===== src/rtl/pulse_timing_monitor_if.sv =====
// Pulse-line monitor bundle: the monitored line plus the measurement results.
// The master side drives the line and observes results; the slave side is the monitor.
interface pulse_timing_monitor_if #(
  parameter int CNT_W = 26
);
  logic             sig_in;
  logic [CNT_W-1:0] high_cycles;
  logic [CNT_W-1:0] period_cycles;
  logic             meas_valid;
  logic             timeout;

  modport master (
    output sig_in,
    input  high_cycles,
    input  period_cycles,
    input  meas_valid,
    input  timeout
  );

  modport slave (
    input  sig_in,
    output high_cycles,
    output period_cycles,
    output meas_valid,
    output timeout
  );
endinterface


===== src/rtl/pulse_timing_monitor.sv =====
// Measures high time and rise-to-rise period of an asynchronous pulse line in
// sys_clk cycles, strobing each complete measurement and flagging a stalled line.
module pulse_timing_monitor #(
  parameter int CNT_W   = 26,
  parameter int TIMEOUT = 4096
) (
  input logic                  sys_clk,
  input logic                  sys_rst,
  pulse_timing_monitor_if.slave mon
);

  typedef enum logic [1:0] {
    IDLE = 2'd0,
    HIGH = 2'd1,
    LOW  = 2'd2
  } state_t;

  localparam logic [CNT_W-1:0] TIMEOUT_CNT = CNT_W'(TIMEOUT);
  localparam logic [CNT_W-1:0] CNT_ONE     = CNT_W'(1);

  state_t           state_q, state_d;
  logic             sig_p0, sig_p1, sig_p2;
  logic             rise, fall;
  logic [CNT_W-1:0] cnt_q, cnt_d;
  logic [CNT_W-1:0] hi_lat_q, hi_lat_d;
  logic [CNT_W-1:0] high_q, high_d;
  logic [CNT_W-1:0] period_q, period_d;
  logic             vld_q, vld_d;
  logic             to_q, to_d;

  // Edges are taken from the last two synchronizer stages so they strictly alternate.
  assign rise = sig_p1 & ~sig_p2;
  assign fall = ~sig_p1 & sig_p2;

  always_ff @(posedge sys_clk) begin
    if (sys_rst) begin
      sig_p0   <= 1'b0;
      sig_p1   <= 1'b0;
      sig_p2   <= 1'b0;
      state_q  <= IDLE;
      cnt_q    <= '0;
      hi_lat_q <= '0;
      high_q   <= '0;
      period_q <= '0;
      vld_q    <= 1'b0;
      to_q     <= 1'b0;
    end else begin
      sig_p0   <= mon.sig_in;
      sig_p1   <= sig_p0;
      sig_p2   <= sig_p1;
      state_q  <= state_d;
      cnt_q    <= cnt_d;
      hi_lat_q <= hi_lat_d;
      high_q   <= high_d;
      period_q <= period_d;
      vld_q    <= vld_d;
      to_q     <= to_d;
    end
  end

  always_comb begin
    state_d  = state_q;
    cnt_d    = cnt_q;
    hi_lat_d = hi_lat_q;
    high_d   = high_q;
    period_d = period_q;
    vld_d    = 1'b0;
    to_d     = to_q;
    case (state_q)
      IDLE: begin
        if (rise) begin
          state_d = HIGH;
          cnt_d   = CNT_ONE;
        end
      end
      HIGH: begin
        cnt_d = cnt_q + CNT_ONE;
        if (fall) begin
          hi_lat_d = cnt_q;
          state_d  = LOW;
        end else if (cnt_q == TIMEOUT_CNT) begin
          to_d    = 1'b1;
          state_d = IDLE;
        end
      end
      LOW: begin
        cnt_d = cnt_q + CNT_ONE;
        if (rise) begin
          high_d   = hi_lat_q;
          period_d = cnt_q;
          vld_d    = 1'b1;
          to_d     = 1'b0;
          cnt_d    = CNT_ONE;
          state_d  = HIGH;
        end else if (cnt_q == TIMEOUT_CNT) begin
          to_d    = 1'b1;
          state_d = IDLE;
        end
      end
      default: begin
        state_d = IDLE;
      end
    endcase
  end

  assign mon.high_cycles   = high_q;
  assign mon.period_cycles = period_q;
  assign mon.meas_valid    = vld_q;
  assign mon.timeout       = to_q;

endmodule

===== src/flat_wrapper.sv =====
// flat-port wrapper written by rule: the top's interface ports become plain ports
module pulse_timing_monitor_flat 
#(
  parameter int CNT_W   = 26,
  parameter int TIMEOUT = 4096
)
  (sys_clk, sys_rst, mon_sig_in, mon_high_cycles, mon_period_cycles, mon_meas_valid, mon_timeout);
  pulse_timing_monitor_if #(.CNT_W(CNT_W)) mon_i ();
  input logic sys_clk;
  input logic sys_rst;
  input wire logic [$bits(mon_i.sig_in)-1:0] mon_sig_in;
  output wire logic [$bits(mon_i.high_cycles)-1:0] mon_high_cycles;
  output wire logic [$bits(mon_i.period_cycles)-1:0] mon_period_cycles;
  output wire logic [$bits(mon_i.meas_valid)-1:0] mon_meas_valid;
  output wire logic [$bits(mon_i.timeout)-1:0] mon_timeout;
  assign mon_i.sig_in = mon_sig_in;
  assign mon_high_cycles = mon_i.high_cycles;
  assign mon_period_cycles = mon_i.period_cycles;
  assign mon_meas_valid = mon_i.meas_valid;
  assign mon_timeout = mon_i.timeout;
  pulse_timing_monitor #(.CNT_W(CNT_W), .TIMEOUT(TIMEOUT)) u_core (.sys_clk(sys_clk), .sys_rst(sys_rst), .mon(mon_i));
endmodule

===== config.mk =====
export PLATFORM = asap7
export DESIGN_NAME = pulse_timing_monitor_flat
export DESIGN_NICKNAME = d
export VERILOG_FILES = /design/src/rtl/pulse_timing_monitor_if.sv /design/src/rtl/pulse_timing_monitor.sv /design/src/flat_wrapper.sv
export SDC_FILE = /design/constraint.sdc
export NUM_CORES = 1
export LEC_CHECK = 0
export ABC_AREA = 0
export BUFFER_PORTS_ARGS = -buffer_cell BUFx2_ASAP7_75t_R
export CAP_MARGIN = 20
export CORE_MARGIN = 1
export CORE_UTILIZATION = 60
export CORNER = WC
export CTS_BUF_LIST = BUFx8_ASAP7_75t_R
export CTS_CLUSTER_DIAMETER = 30
export DETAILED_ROUTE_END_ITERATION = 6
export GPL_ROUTABILITY_DRIVEN = 0
export HOLD_SLACK_MARGIN = 2.0
export PLACE_DENSITY = 0.83
export SYNTH_ARGS = -nofsm -noshare
export SYNTH_HDL_FRONTEND = slang
export SYNTH_SLANG_ARGS = --single-unit

===== constraint.sdc =====
# times in ps, capacitances in fF
create_clock -name sys_clk -period 880 [get_ports sys_clk]
set_input_delay 44 -clock sys_clk [delete_from_list [all_inputs] [get_ports sys_clk]]
set_output_delay 44 -clock sys_clk [all_outputs]
set_load 5 [all_outputs]

## Yosys cells after proc, flatten, opt, wreduce, memory -nomap -nowiden

Index checks and enable logic that the tools add are counted.
Widths: inputs -> output; s select.

| word-level totals | value |
|---|---|
| flip-flop bits (word level) | 111 |
| bits of input ports | 3 |
| output and inout bits | 54 |

| operators by class | value |
|---|---|
| add/subtract/negate cells | 1 |
| equal/unequal tests | 5 |
| mux-type cells | 13 |
| bitwise logic cells | 5 |
| reduce and logical (&&, ||, !) cells | 8 |

Operators with widths:

| cell | number |
|---|---|
| $pmux 26 s3 | 1 |
| $mux 26 | 2 |
| $add 26x1->26 const B | 1 |
| $eq 26x13->1 const B | 1 |
| $mux 2 | 4 |
| $reduce_and 2->1 | 4 |
| $pmux 2 s3 | 1 |
| $mux 1 | 4 |
| $not 1->1 | 3 |
| $reduce_bool 3->1 | 1 |
| $and 1x1->1 | 2 |
| $eq 2x1->1 const B | 1 |
| $eq 2x2->1 const B | 1 |
| $logic_not 2->1 | 1 |
| $ne 2x1->1 const B | 1 |
| $ne 2x2->1 const B | 1 |
| $pmux 1 s2 | 1 |
| $reduce_bool 2->1 | 1 |
| $reduce_or 2->1 | 1 |

## Longest topological paths before layout

Gate-level depths: netlist of the first run.

| depth | value |
|---|---|
| depth after elaboration | 4 |
| depth in mapped cells | 8 |
| gate-level depth less buffers | 5 |

## Worst setup path before layout of the first run

No wires, ideal clock.

| timing path | value |
|---|---|
| path kind | register -> register |
| start | register u_core.cnt_q[4] |
| end | register u_core.cnt_q[12] |
| library setup time | 30.0 ps |
| arrival | 471.0 ps |
| path slack | 379.0 ps |
| stages on the path, launching flop included | 7 |
| period minus slack after synthesis | 501.0 ps |
| path through | DFFHQNx1 > OR5x1 > OR5x1 > BUFx6f > OR3x1 > OR5x1 > OAI21x1 |

| between the ends | value |
|---|---|
| word-level cells in the longest chain between the ends | 3 |

RTL lines:

| item | RTL line | source |
|---|---|---|
| from (decl) | pulse_timing_monitor.sv:24 | `logic [CNT_W-1:0] cnt_q, cnt_d;` |
| from (signal assigned) | pulse_timing_monitor.sv:52 | `cnt_q <= cnt_d;` |
| $add 26x1->26 (*) | pulse_timing_monitor.sv:77, pulse_timing_monitor.sv:87 |  |
| $mux 26 | pulse_timing_monitor.sv:88 | `if (rise) begin` |
| $pmux 26 s3 (*) | pulse_timing_monitor.sv:69 | `case (state_q)` |

Every way passes the cells marked *; elsewhere a longest branch is shown, timed or not.
A chain may end at the register's enable or synchronous reset.

## Worst setup path in the final report of the first run

| timing path | value |
|---|---|
| start | register u_core.state_q[1] |
| end | register u_core.hi_lat_q[1] |

| between the ends | value |
|---|---|
| word-level cells in the longest chain between the ends | 2 |

RTL lines:

| item | RTL line | source |
|---|---|---|
| from (decl) | pulse_timing_monitor.sv:21 | `state_t state_q, state_d;` |
| from (signal assigned) | pulse_timing_monitor.sv:51 | `state_q <= state_d;` |
| $eq 2x1->1 | pulse_timing_monitor.sv:69 |  |
| $reduce_and 2->1 (no source line) | n/a |  |
| to (signal assigned) | pulse_timing_monitor.sv:53 | `hi_lat_q <= hi_lat_d;` |
| to (decl) | pulse_timing_monitor.sv:25 | `logic [CNT_W-1:0] hi_lat_q, hi_lat_d;` |

No other way between the ends.

==> key figures, run 1 <==
Worst setup path
  • Cell depth of the worst setup path: 5
  • Worst path arrival time: 664 ps
  • Reg2Reg Setup Slack: 287 ps
  • Crit Path Category: flop to flop
  • Bufs and invs on worst path: 1
  • Critical path's top delay family: simple AND/OR/NAND/NOR gates
  • CP max FO: 33
  • Cell mode on critical path: NAND2x1
  • CP required: 951 ps
  • Crit. End Element: flop
  • Crit path max-delay cell type: OR3x1
  • Worst R2R End: u_core.hi_lat_q[1]
  • CP cell instances: NAND2x1 > OR3x1 > BUFx5 > NAND2x1 > OA211x2
  • Startpoint Class: flop
  • Worst R2R Path Depth: 5
  • FF-to-FF Start: u_core.state_q[1]
  • Crit-path max cell delay: 154 ps

STA
  • RSZ-0062 raised after global routing: no
  • Final hold vios: 0
  • Total negative slack: 0 ps
  • Slew headroom: 12.6%
  • Final Critical Period: 593 ps
  • Clk_skew: 5.79 ps
  • Crit share post-route: 67.4%
  • Slew of the pin with the lowest slew margin: 280 ps
  • Fin worst setup slack: 287 ps
  • Final-report max-slew violation count: 0
  • Final setup violation count: 0
  • Fmax: 1690 MHz

Logic synthesis
  • Simple-gate area share of the yosys netlist: 16.7%
  • Top post-synthesis cells by count: 111 x DFFHQNx1, 86 x INVx1, 66 x BUFx2
  • Netlist cell types: 32
  • Post-Syn Instances: 521
  • Synth Warn #: 1
  • Synthesized Nets: 524
  • Seq/Total Area, Yosys: 46.2%
  • Ys flop type: DFFHQNx1
  • Most frequent cell after synthesis: DFFHQNx1
  • Avg Inst Size Synth: 0.134 um2
  • Seq cells post-synth: 111
  • Post-synth ARST share: 0%
  • Synth top area cells: DFFHQNx1 46%, OAI22x1 11%, BUFx2 6.9%, INVx1 5.4%, OA211x2 4.8%
  • XOR/XNOR Fraction of Synth Area: 1.17%
  • Compound-Gate Fraction of Synth Area: 23.0%
  • Adder-Cell Fraction of Synth Area: 0%
  • Synthesized area: 70.1 um2
  • Post-synth top area share: 46.2%
  • Post-synth top area cell: DFFHQNx1
  • Main combinational cell family by area after synthesis: compound AO/OA/AOI/OAI gates

Drt
  • Routed WL per cell: 1.85 um
  • M2 WL: 448 um
  • Routed Wire Length: 1120 um
  • M4 wire length: 105 um
  • First-pass DRT Iterations: 4
  • DRC violations left: 0
  • M3 routed WL: 531 um
  • Antenna-violating nets left: 0
  • Starting DRC count in detailed routing: 195
  • Vias per cell: 7.13
  • Vias: 4,313

CTS
  • Clock slew at reported path FFs: 30 ps
  • Clk root buf: BUFx8
  • Post_cts resized: 0
  • CTS Buffer Depth: 2
  • Total CTS buffers: 9
  • TritonCTS clock tree: built
  • Sink Count: 111
  • H-tree Lvls: 3
  • Cts-stage hold buffer count: 1
  • Total setup buffers inserted after CTS: 0
  • Worst-Skew Late Latency: 79 ps

Floorplanning
  • Floorplan row count: 39
  • Core Area: 113 um2
  • Die X: 12.8 um
  • Die H: 12.8 um
  • IO Pins: 57
  • Initial Utilization: 61.9%
  • Die ar.: 164 um2

Finish
  • Fin area: 73.6 um2
  • Area grow syn2layout: 5.04%
  • Share of cells above drive strength 1: 25.4%
  • Fin nets: 525
  • Antenna Cells: 0

Place
  • Instance area at placement: 71.5 um2
  • Port-buffer cells: 56
  • Pre-CTS setup slack: 314 ps
  • Detailed placer's ending HPWL: 782 um

Pwr
  • VDD IR max: 1720 uV
  • Pwr dens: 2660 nW/um2
  • Leak pwr: 0.966 uW

Global route
  • Largest net degree at the start of global routing: 54
  • Vias in the first global route: 3,989
  • Total Routing Usage GR: 8.55%
  • First-pass GRT wire length: 1870 um
  • GRT overflow: 0

Hold path
  • Hold Crit Start: mon_sig_in
  • Hold Path Class: primary input to flop
  • Hold path endpoint: u_core.sig_p0
  • Hold depth: 3

Job
  • Maxcap violations: 0

Status
  • Outcome: completed
[cell usage in the layout (no fill, tap or decap), types with 3 or more instances in the layout]
cell and instances:
NAND2x1 32, AND3x1 8, DFFHQNx1 111, OAI22x1 52, OR3x1 21, INVx1 87, OR2x2 7, AND2x2 9
AO21x1 10, AO32x1 3, OAI21x1 12, OA211x2 29, OA21x2 4, NOR2x1 14, AO22x1 3, AND4x1 8
BUFx8 9, XOR2x2 3, OR4x1 9, OR5x1 8, AOI21x1 6, BUFx2 59, AND5x1 5
[final cells by class]
class | count | area [um2]
multi-input cells | 253 | 28.6
fillers | 550 | 39.6
clock inverters | 7 | 0.496
clock buffers | 9 | 1.57
repair buffers | 61 | 4.53
well taps | 78 | 2.27
inverters | 86 | 3.78
flip-flops and latches | 111 | 32.4
[how the worst max path moves through the flow]
stage / from / end / slack (ps)
final: u_core.state_q[1] / u_core.hi_lat_q[1] / 287
after floorplan: u_core.cnt_q[4] / u_core.cnt_q[12] / 379
after global routing: u_core.state_q[1] / u_core.hi_lat_q[1] / 271
after detailed placement: u_core.state_q[1] / u_core.hi_lat_q[1] / 314
after global placement: u_core.state_q[1] / u_core.hi_lat_q[1] / 327
after CTS: u_core.state_q[1] / u_core.hi_lat_q[1] / 303
[power breakdown]
| part | leakage, uW | internal, uW | total, uW | switching, uW |
|---|---|---|---|---|
| Combinational | 0.651 | 2.23 | 8.40 | 5.51 |
| Sequential | 0.279 | 118 | 119 | 0.634 |
| Clock | 0.0368 | 29.8 | 68.2 | 38.3 |
[flip-flops by register name, indices dropped and copies added, names as in the netlist]
name	flops
u_core.mon.timeout	1
u_core.hi_lat_q	26
u_core.state_q	2
u_core.mon.period_cycles	26
u_core.mon.meas_valid	1
u_core.sig_p2	1
u_core.sig_p1	1
u_core.cnt_q	26
u_core.mon.high_cycles	26
u_core.sig_p0	1
[layer usage]
| layer | track usage (%) | vias up | share of wire (%) |
|---|---|---|---|
| M1 | - | 1735 | - |
| M2 | 20.2 | 2300 | 40 |
| M3 | 16.4 | 234 | 47 |
| M4 | 2.79 | 44 | 9.4 |
| M5 | 2.48 | 0 | 2.9 |
| M6 | 0 | 0 | 0 |
| M7 | 0 | - | 0 |
[worst register-to-register path, stage delays in order (launching register included)]
cell and delay [ps]:
DFFHQNx1 127, NAND2x1 84, OR3x1 155, BUFx5 127, NAND2x1 35, OA211x2 58
[logic make-up (layout without fill, tap and decap cells)]
| logic type | Yosys count | in the layout |
|---|---|---|
| buffers and inverters | 157 | 163 |
| and+or+nand+nor | 124 | 124 |
| DFF | 111 | 111 |
| AOI/OAI and AO/OA | 124 | 124 |
| xor gates and xnor gates | 5 | 5 |
[metrics by stage]
step | cells | util, % | hold WS (ps) | power (uW)
finish | 605 | 65.0 | 17.8 | 195
global route | 605 | 65.0 | 14.3 | 199
CTS | 605 | 65.0 | 16.4 | 196
detailed placement | 588 | 63.1 | 72.1 | 132
global placement | 588 | 63.1 | 72.2 | 132
floorplan | 521 | - | 53.6 | 131
No activity file was read; power rests on OpenSTA's default activity.
==> run 2, diff against run 1 <==
--- a/config.mk
+++ b/config.mk
@@ -9,14 +9,14 @@
 export BUFFER_PORTS_ARGS = -buffer_cell BUFx2_ASAP7_75t_R
 export CAP_MARGIN = 20
 export CORE_MARGIN = 1
-export CORE_UTILIZATION = 60
+export CORE_UTILIZATION = 55
 export CORNER = WC
 export CTS_BUF_LIST = BUFx8_ASAP7_75t_R
 export CTS_CLUSTER_DIAMETER = 30
 export DETAILED_ROUTE_END_ITERATION = 6
 export GPL_ROUTABILITY_DRIVEN = 0
 export HOLD_SLACK_MARGIN = 2.0
-export PLACE_DENSITY = 0.83
+export PLACE_DENSITY = 0.8
 export SYNTH_ARGS = -nofsm -noshare
 export SYNTH_HDL_FRONTEND = slang
 export SYNTH_SLANG_ARGS = --single-unit
==> constraint.sdc (replaced) <==
# times in ps, capacitances in fF
create_clock -name sys_clk -period 530 [get_ports sys_clk]
set_input_delay 26.5 -clock sys_clk [delete_from_list [all_inputs] [get_ports sys_clk]]
set_output_delay 26.5 -clock sys_clk [all_outputs]
set_load 5 [all_outputs]
==> key figures, run 2 (same netlist as run 1, synthesis figures left out) <==
Hold path
  • Hold path endpoint: u_core.state_q[0]
  • Hold Crit Start: sys_rst
  • Hold Path Class: primary input to flop
  • Hold depth: 3 (unchanged)

Pwr
  • VDD IR max: 2970 uV (+73%)
  • Pwr dens: 4370 nW/um2 (+64%)
  • Power Internal: 254 uW (+69%)
  • Logic pwr share: 4.5% (+0.2 points)
  • Register share of total power: 60.0% (-0.8 points)
  • Leak pwr: 0.997 uW (+3.2%)
  • P_sw: 73.6 uW (+65%)
  • Net Sw Frac: 22.4% (-0.35 points)
  • Clock share of power: 35.6% (+0.7 points)

Drt
  • M4 wire length: 125 um (+19%)
  • Vias per cell: 7.13 (about the same)
  • M2 WL: 491 um (+9.6%)
  • First-pass DRT Iterations: 4 (unchanged)
  • Routed WL per cell: 2.03 um (+9.6%)
  • Vias: 4,462 (+3.5%)
  • Antenna-violating nets left: 0 (unchanged)
  • DRC violations left: 0 (unchanged)
  • Starting DRC count in detailed routing: 119 (-39%)
  • M3 routed WL: 620 um (+17%)
  • Routed Wire Length: 1270 um (+13%)

CTS
  • Worst-Skew Late Latency: 79 ps (about the same)
  • H-tree Lvls: 3 (unchanged)
  • CTS Buffer Depth: 2 (unchanged)
  • Cts-stage hold buffer count: 3 (+2)
  • Post_cts resized: 0 (unchanged)
  • Total setup buffers inserted after CTS: 0 (unchanged)
  • Clock slew at reported path FFs: 29 ps (about the same)
  • Sink Count: 111 (unchanged)
  • TritonCTS clock tree: built
  • Clk root buf: BUFx8
  • Total CTS buffers: 9 (unchanged)

Floorplanning
  • Die H: 13.3 um (+3.8%)
  • IO Pins: 57 (unchanged)
  • Initial Utilization: 56.4% (-5.6 points)
  • Core Area: 124 um2 (+9.9%)
  • Floorplan row count: 41 (+5.1%)
  • Die X: 13.3 um (+3.8%)
  • Die ar.: 177 um2 (+7.7%)

Global route
  • Total Routing Usage GR: 8.80% (+0.25 points)
  • Vias in the first global route: 4,129 (+3.5%)
  • GRT overflow: 0 (unchanged)
  • Largest net degree at the start of global routing: 54 (unchanged)
  • First-pass GRT wire length: 2030 um (+8.3%)

STA
  • Total negative slack: 0 ps (unchanged)
  • Fmax: 2030 MHz (+20%)
  • Crit share post-route: 93.1% (+26 points)
  • Fin worst setup slack: 36.7 ps (-250 ps)
  • Final Critical Period: 493 ps (-100 ps)
  • RSZ-0062 raised after global routing: no
  • Slew of the pin with the lowest slew margin: 174 ps (-106 ps)
  • Final hold vios: 0 (unchanged)
  • Worst hold margin: 20.1 ps (+2.30 ps)
  • Final setup violation count: 0 (unchanged)
  • Clk_skew: 4.99 ps (-0.798 ps)
  • Slew headroom: 45.8% (+33 points)
  • Final-report max-slew violation count: 0 (unchanged)

Worst setup path
  • Reg2Reg Setup Slack: 37 ps (-250 ps)
  • Crit-path max cell delay: 133 ps (-22 ps)
  • Critical path's top delay family: simple AND/OR/NAND/NOR gates
  • Startpoint Class: flop
  • CP cell instances: OR5x1 > OR5x1 > OR3x1 > OR5x1 > OAI21x1
  • Cell mode on critical path: OR5x1
  • CP max FO: 11 (-67%)
  • Worst path arrival time: 551 ps (-113 ps)
  • Worst R2R End: u_core.cnt_q[12]
  • Crit. End Element: flop
  • FF-to-FF Start: u_core.cnt_q[4]
  • Bufs and invs on worst path: 0 (-1)
  • Worst R2R Path Depth: 5 (unchanged)
  • Crit path max-delay cell type: OR5x1
  • Crit Path Category: flop to flop
  • CP required: 588 ps (-363 ps)

Job
  • Maxcap violations: 0 (unchanged)

Finish
  • Share of cells above drive strength 1: 27.9% (+2.5 points)
  • Final std cells w/o fill: 626 (+3.5%)
  • Commonest non-fill, non-tap cell in the layout: DFFHQNx1
  • Antenna Cells: 0 (unchanged)
  • Area grow syn2layout: 7.32%
  • Fin nets: 543 (+3.4%)
  • Commonest cells after routing, fill and taps aside: 111 x DFFHQNx1, 86 x INVx1, 76 x BUFx2, 52 x OAI22x1, 32 x NAND2x1

Place
  • Pre-CTS setup slack: 43.8 ps (-271 ps)
  • Placed Cells: 608 (+3.4%)
  • Detailed placer's ending HPWL: 919 um (+17%)
  • Port-buffer cells: 56 (unchanged)

Status
  • Outcome: completed
run 2: changes by cell type in the layout (fill, tap and decap cells not counted), sizes merged:
cell,delta
INV,-2
BUF,+19
run 2: final cells by class:
cell class / count / area, um2
clock buffer: 10 / 1.75
clock inverter: 5 / 0.408
fill: 615 / 49.1
inverter: 86 / 3.76
multi-input combinational: 253 / 28.6
sequential: 111 / 32.4
tap: 82 / 2.39
timing repair buffer: 79 / 5.95
run 2: stage by stage:
stage | area [um2] | total power [uW] | util, %
after global routing | 75.2 | 336 | 60.5
final | 75.2 | 329 | 60.5
after floorplan | 70.1 | 217 | -
after CTS | 75.2 | 329 | 60.5
after global placement | 72.8 | 218 | 58.6
after detailed placement | 72.8 | 219 | 58.6
run 2: per-layer routing:
metal | track usage (%) | up-vias | part of all wire, %
M1 | - | 1770 | -
M2 | 20.3 | 2400 | 39
M3 | 17.1 | 253 | 49
M4 | 3.04 | 39 | 9.9
M5 | 2.76 | 0 | 2.6
M6 | 0 | 0 | 0
M7 | 0 | - | 0
run 2: worst max path at each step:
stage                     from               end  slack, ps  depth (start not counted)
2_1_floorplan  u_core.cnt_q[4]  u_core.cnt_q[12]         29                          6
3_3_place_gp   u_core.cnt_q[4]  u_core.cnt_q[12]         52                          5
3_5_place_dp   u_core.cnt_q[4]  u_core.cnt_q[12]         44                          5
4_1_cts        u_core.cnt_q[4]  u_core.cnt_q[12]         41                          5
5_1_grt        u_core.cnt_q[4]  u_core.cnt_q[12]         28                          5
6_report       u_core.cnt_q[4]  u_core.cnt_q[12]         37                          5
run 2: worst min-delay path: cells and delay by family:
kind | cells | cell delay, ps
AOI/OAI and AO/OA | 1 | 22
buffers and inverters | 2 | 70
run 2: power groups by stage:
stage | registers (uW) | logic, uW | clock network (uW)
finish | 197 | 14.7 | 117
global route | 197 | 15.4 | 124
CTS | 197 | 14.6 | 118
detailed placement | 204 | 14.3 | 0
global placement | 204 | 14.2 | 0
floorplan | 204 | 13.3 | 0
==> run 3, diff against run 2 <==
--- a/config.mk
+++ b/config.mk
@@ -17,6 +17,7 @@
 export GPL_ROUTABILITY_DRIVEN = 0
 export HOLD_SLACK_MARGIN = 2.0
 export PLACE_DENSITY = 0.8
+export SETUP_SLACK_MARGIN = 40.0
 export SYNTH_ARGS = -nofsm -noshare
 export SYNTH_HDL_FRONTEND = slang
 export SYNTH_SLANG_ARGS = --single-unit
==> key figures, run 3 (same netlist as run 1, synthesis figures left out) <==
Status
  • Outcome: completed

Drt
  • Starting DRC count in detailed routing: 150 (+26%)
  • Antenna-violating nets left: 0 (unchanged)
  • First-pass DRT Iterations: 4 (unchanged)
  • Vias per cell: 7.13 (about the same)
  • M3 routed WL: 613 um (-1.1%)
  • Vias: 4,494 (+0.72%)
  • M2 WL: 462 um (-5.9%)
  • Routed Wire Length: 1230 um (-3.0%)
  • M4 wire length: 112 um (-10%)
  • DRC violations left: 0 (unchanged)
  • Routed WL per cell: 1.95 um (-3.6%)

CTS
  • TritonCTS clock tree: built
  • Worst-Skew Late Latency: 80 ps (about the same)
  • CTS Buffer Depth: 2 (unchanged)
  • Clock slew at reported path FFs: 29 ps (about the same)
  • Sink Count: 111 (unchanged)
  • Total CTS buffers: 9 (unchanged)
  • H-tree Lvls: 3 (unchanged)
  • Clk root buf: BUFx8

Finish
  • Antenna Cells: 0 (unchanged)
  • Final std cells w/o fill: 630 (+0.64%)
  • Commonest non-fill, non-tap cell in the layout: DFFHQNx1
  • Commonest cells after routing, fill and taps aside: 111 x DFFHQNx1, 86 x INVx1, 78 x BUFx2, 52 x OAI22x1, 32 x NAND2x1
  • Fill cells: 633 (+2.9%)
  • Area of the multi-input gates: 28.7 um2 (+0.46%)
  • Share of cells above drive strength 1: 28.5% (+0.53 points)
  • Fin nets: 546 (+0.55%)
  • Area grow syn2layout: 7.85%
  • Register area: 32.4 um2 (unchanged)

Worst setup path
  • Crit. End Element: flop
  • Worst R2R End: u_core.cnt_q[23]
  • Worst path arrival time: 546 ps (-5 ps)
  • Reg2Reg Setup Slack: 60 ps (+23 ps)
  • Crit Path Category: flop to flop
  • Startpoint Class: flop
  • FF-to-FF Start: u_core.cnt_q[2]
  • CP max FO: 6 (-5)
  • Worst R2R Path Depth: 6 (+1)
  • CP required: 605 ps (+18 ps)

Pwr
  • Clock share of power: 36.6% (+1.0 points)
  • VDD IR max: 2890 uV (-2.6%)
  • Leak pwr: 1.00 uW (+0.46%)
  • Register share of total power: 59.1% (-0.9 points)
  • Pwr dens: 4410 nW/um2 (+0.97%)
  • Logic pwr share: 4.4% (about the same)
  • Power Internal: 258 uW (+1.8%)
  • Net Sw Frac: 22.2% (-0.24 points)
  • P_sw: 73.9 uW (+0.38%)

STA
  • Final-report max-slew violation count: 0 (unchanged)
  • Final setup violation count: 0 (unchanged)
  • Slew headroom: 24.6% (-21 points)
  • Fin worst setup slack: 59.7 ps (+23.0 ps)
  • RSZ-0062 raised after global routing: no
  • Slew of the pin with the lowest slew margin: 241 ps (+67.8 ps)
  • Fmax: 2130 MHz (+4.9%)
  • Crit share post-route: 88.7% (-4.3 points)
  • Worst hold margin: 26.7 ps (+6.58 ps)
  • Total negative slack: 0 ps (unchanged)
  • Clk_skew: 5.42 ps (+0.428 ps)
  • Final hold vios: 0 (unchanged)
  • Final Critical Period: 470 ps (-23.0 ps)

Floorplanning
  • Floorplan row count: 41 (unchanged)
  • Initial Utilization: 56.4% (unchanged)
  • Core Area: 124 um2 (unchanged)
  • Die H: 13.3 um (unchanged)
  • Die ar.: 177 um2 (unchanged)
  • Die X: 13.3 um (unchanged)
  • IO Pins: 57 (unchanged)

Place
  • Placed Cells: 608 (unchanged)
  • Detailed placer's ending HPWL: 873 um (-5.0%)
  • Pre-CTS setup slack: 40.5 ps (-3.34 ps)
  • Port-buffer cells: 56 (unchanged)

Hold path
  • Hold path endpoint: u_core.sig_p0
  • Hold Path Class: primary input to flop
  • Hold depth: 4 (+1)
  • Hold Crit Start: mon_sig_in

Global route
  • First-pass GRT wire length: 1960 um (-3.1%)
  • Largest net degree at the start of global routing: 54 (unchanged)
  • Vias in the first global route: 4,102 (-0.65%)
  • GRT overflow: 0 (unchanged)
  • Total Routing Usage GR: 8.57% (-0.22 points)

Job
  • Maxcap violations: 0 (unchanged)
-- run 3: worst max path at each step --
stage / from / endpoint / slack, ps / cells after the start
6_report: u_core.cnt_q[2] / u_core.cnt_q[23] / 60 / 6
4_1_cts: u_core.cnt_q[2] / u_core.cnt_q[12] / 52 / 5
3_3_place_gp: u_core.cnt_q[2] / u_core.cnt_q[14] / 49 / 5
2_1_floorplan: u_core.cnt_q[2] / u_core.cnt_q[10] / 47 / 7
5_1_grt: u_core.cnt_q[2] / u_core.cnt_q[23] / 50 / 6
3_5_place_dp: u_core.cnt_q[2] / u_core.cnt_q[12] / 40 / 5
-- run 3: per-layer routing --
layer | track usage [%] | share of wire [%] | up-vias
M1 | - | - | 1782
M2 | 19.2 | 38 | 2419
M3 | 17.3 | 50 | 251
M4 | 2.08 | 9.1 | 42
M5 | 3.46 | 3.4 | 0
M6 | 0 | 0 | 0
M7 | 0 | 0 | -
-- run 3: cell type report --
| type | count | share of cell area (%) |
|---|---|---|
| Sequential cell | 111 | 42.8 |
| Multi-Input combinational cell | 254 | 38.0 |
| Timing Repair Buffer | 81 | 7.99 |
| Inverter | 86 | 4.98 |
| Tap cell | 82 | 3.16 |
| Clock buffer | 11 | 2.55 |
| Clock inverter | 5 | 0.502 |
-- run 3: critical path: stages (launching register included) --
cell and delay (ps):
DFFHQNx1 83, OR5x1 103, OR5x2 109, BUFx2 43, OR3x1 52, AO22x1 44, AO21x1 31
-- run 3: what timing repair did --
action,in CTS,in global routing
endpoints found under the hold margin,4,0
endpoints found under the setup margin,3,4
setup buffers,0,2
gates resized for setup,1,0
pin swaps,0,1
cloned,0,1
hold buffers,3,0
-- run 3: power groups by stage --
stage          Sequential (uW)  Combinational [uW]  Clock [uW]
6_report                   197                14.6         122
5_1_grt                    197                15.2         128
4_1_cts                    197                14.5         123
3_5_place_dp               204                14.2           0
3_3_place_gp               204                14.1           0
2_1_floorplan              204                13.3           0
-- run 3: per-stage QoR --
stage | power (uW) | area [um2] | util, %
after global placement | 218 | 72.8 | 58.5
final | 333 | 75.6 | 60.8
after detailed placement | 218 | 72.8 | 58.5
after CTS | 334 | 75.3 | 60.6
after global routing | 340 | 75.6 | 60.8
after floorplan | 217 | 70.1 | -
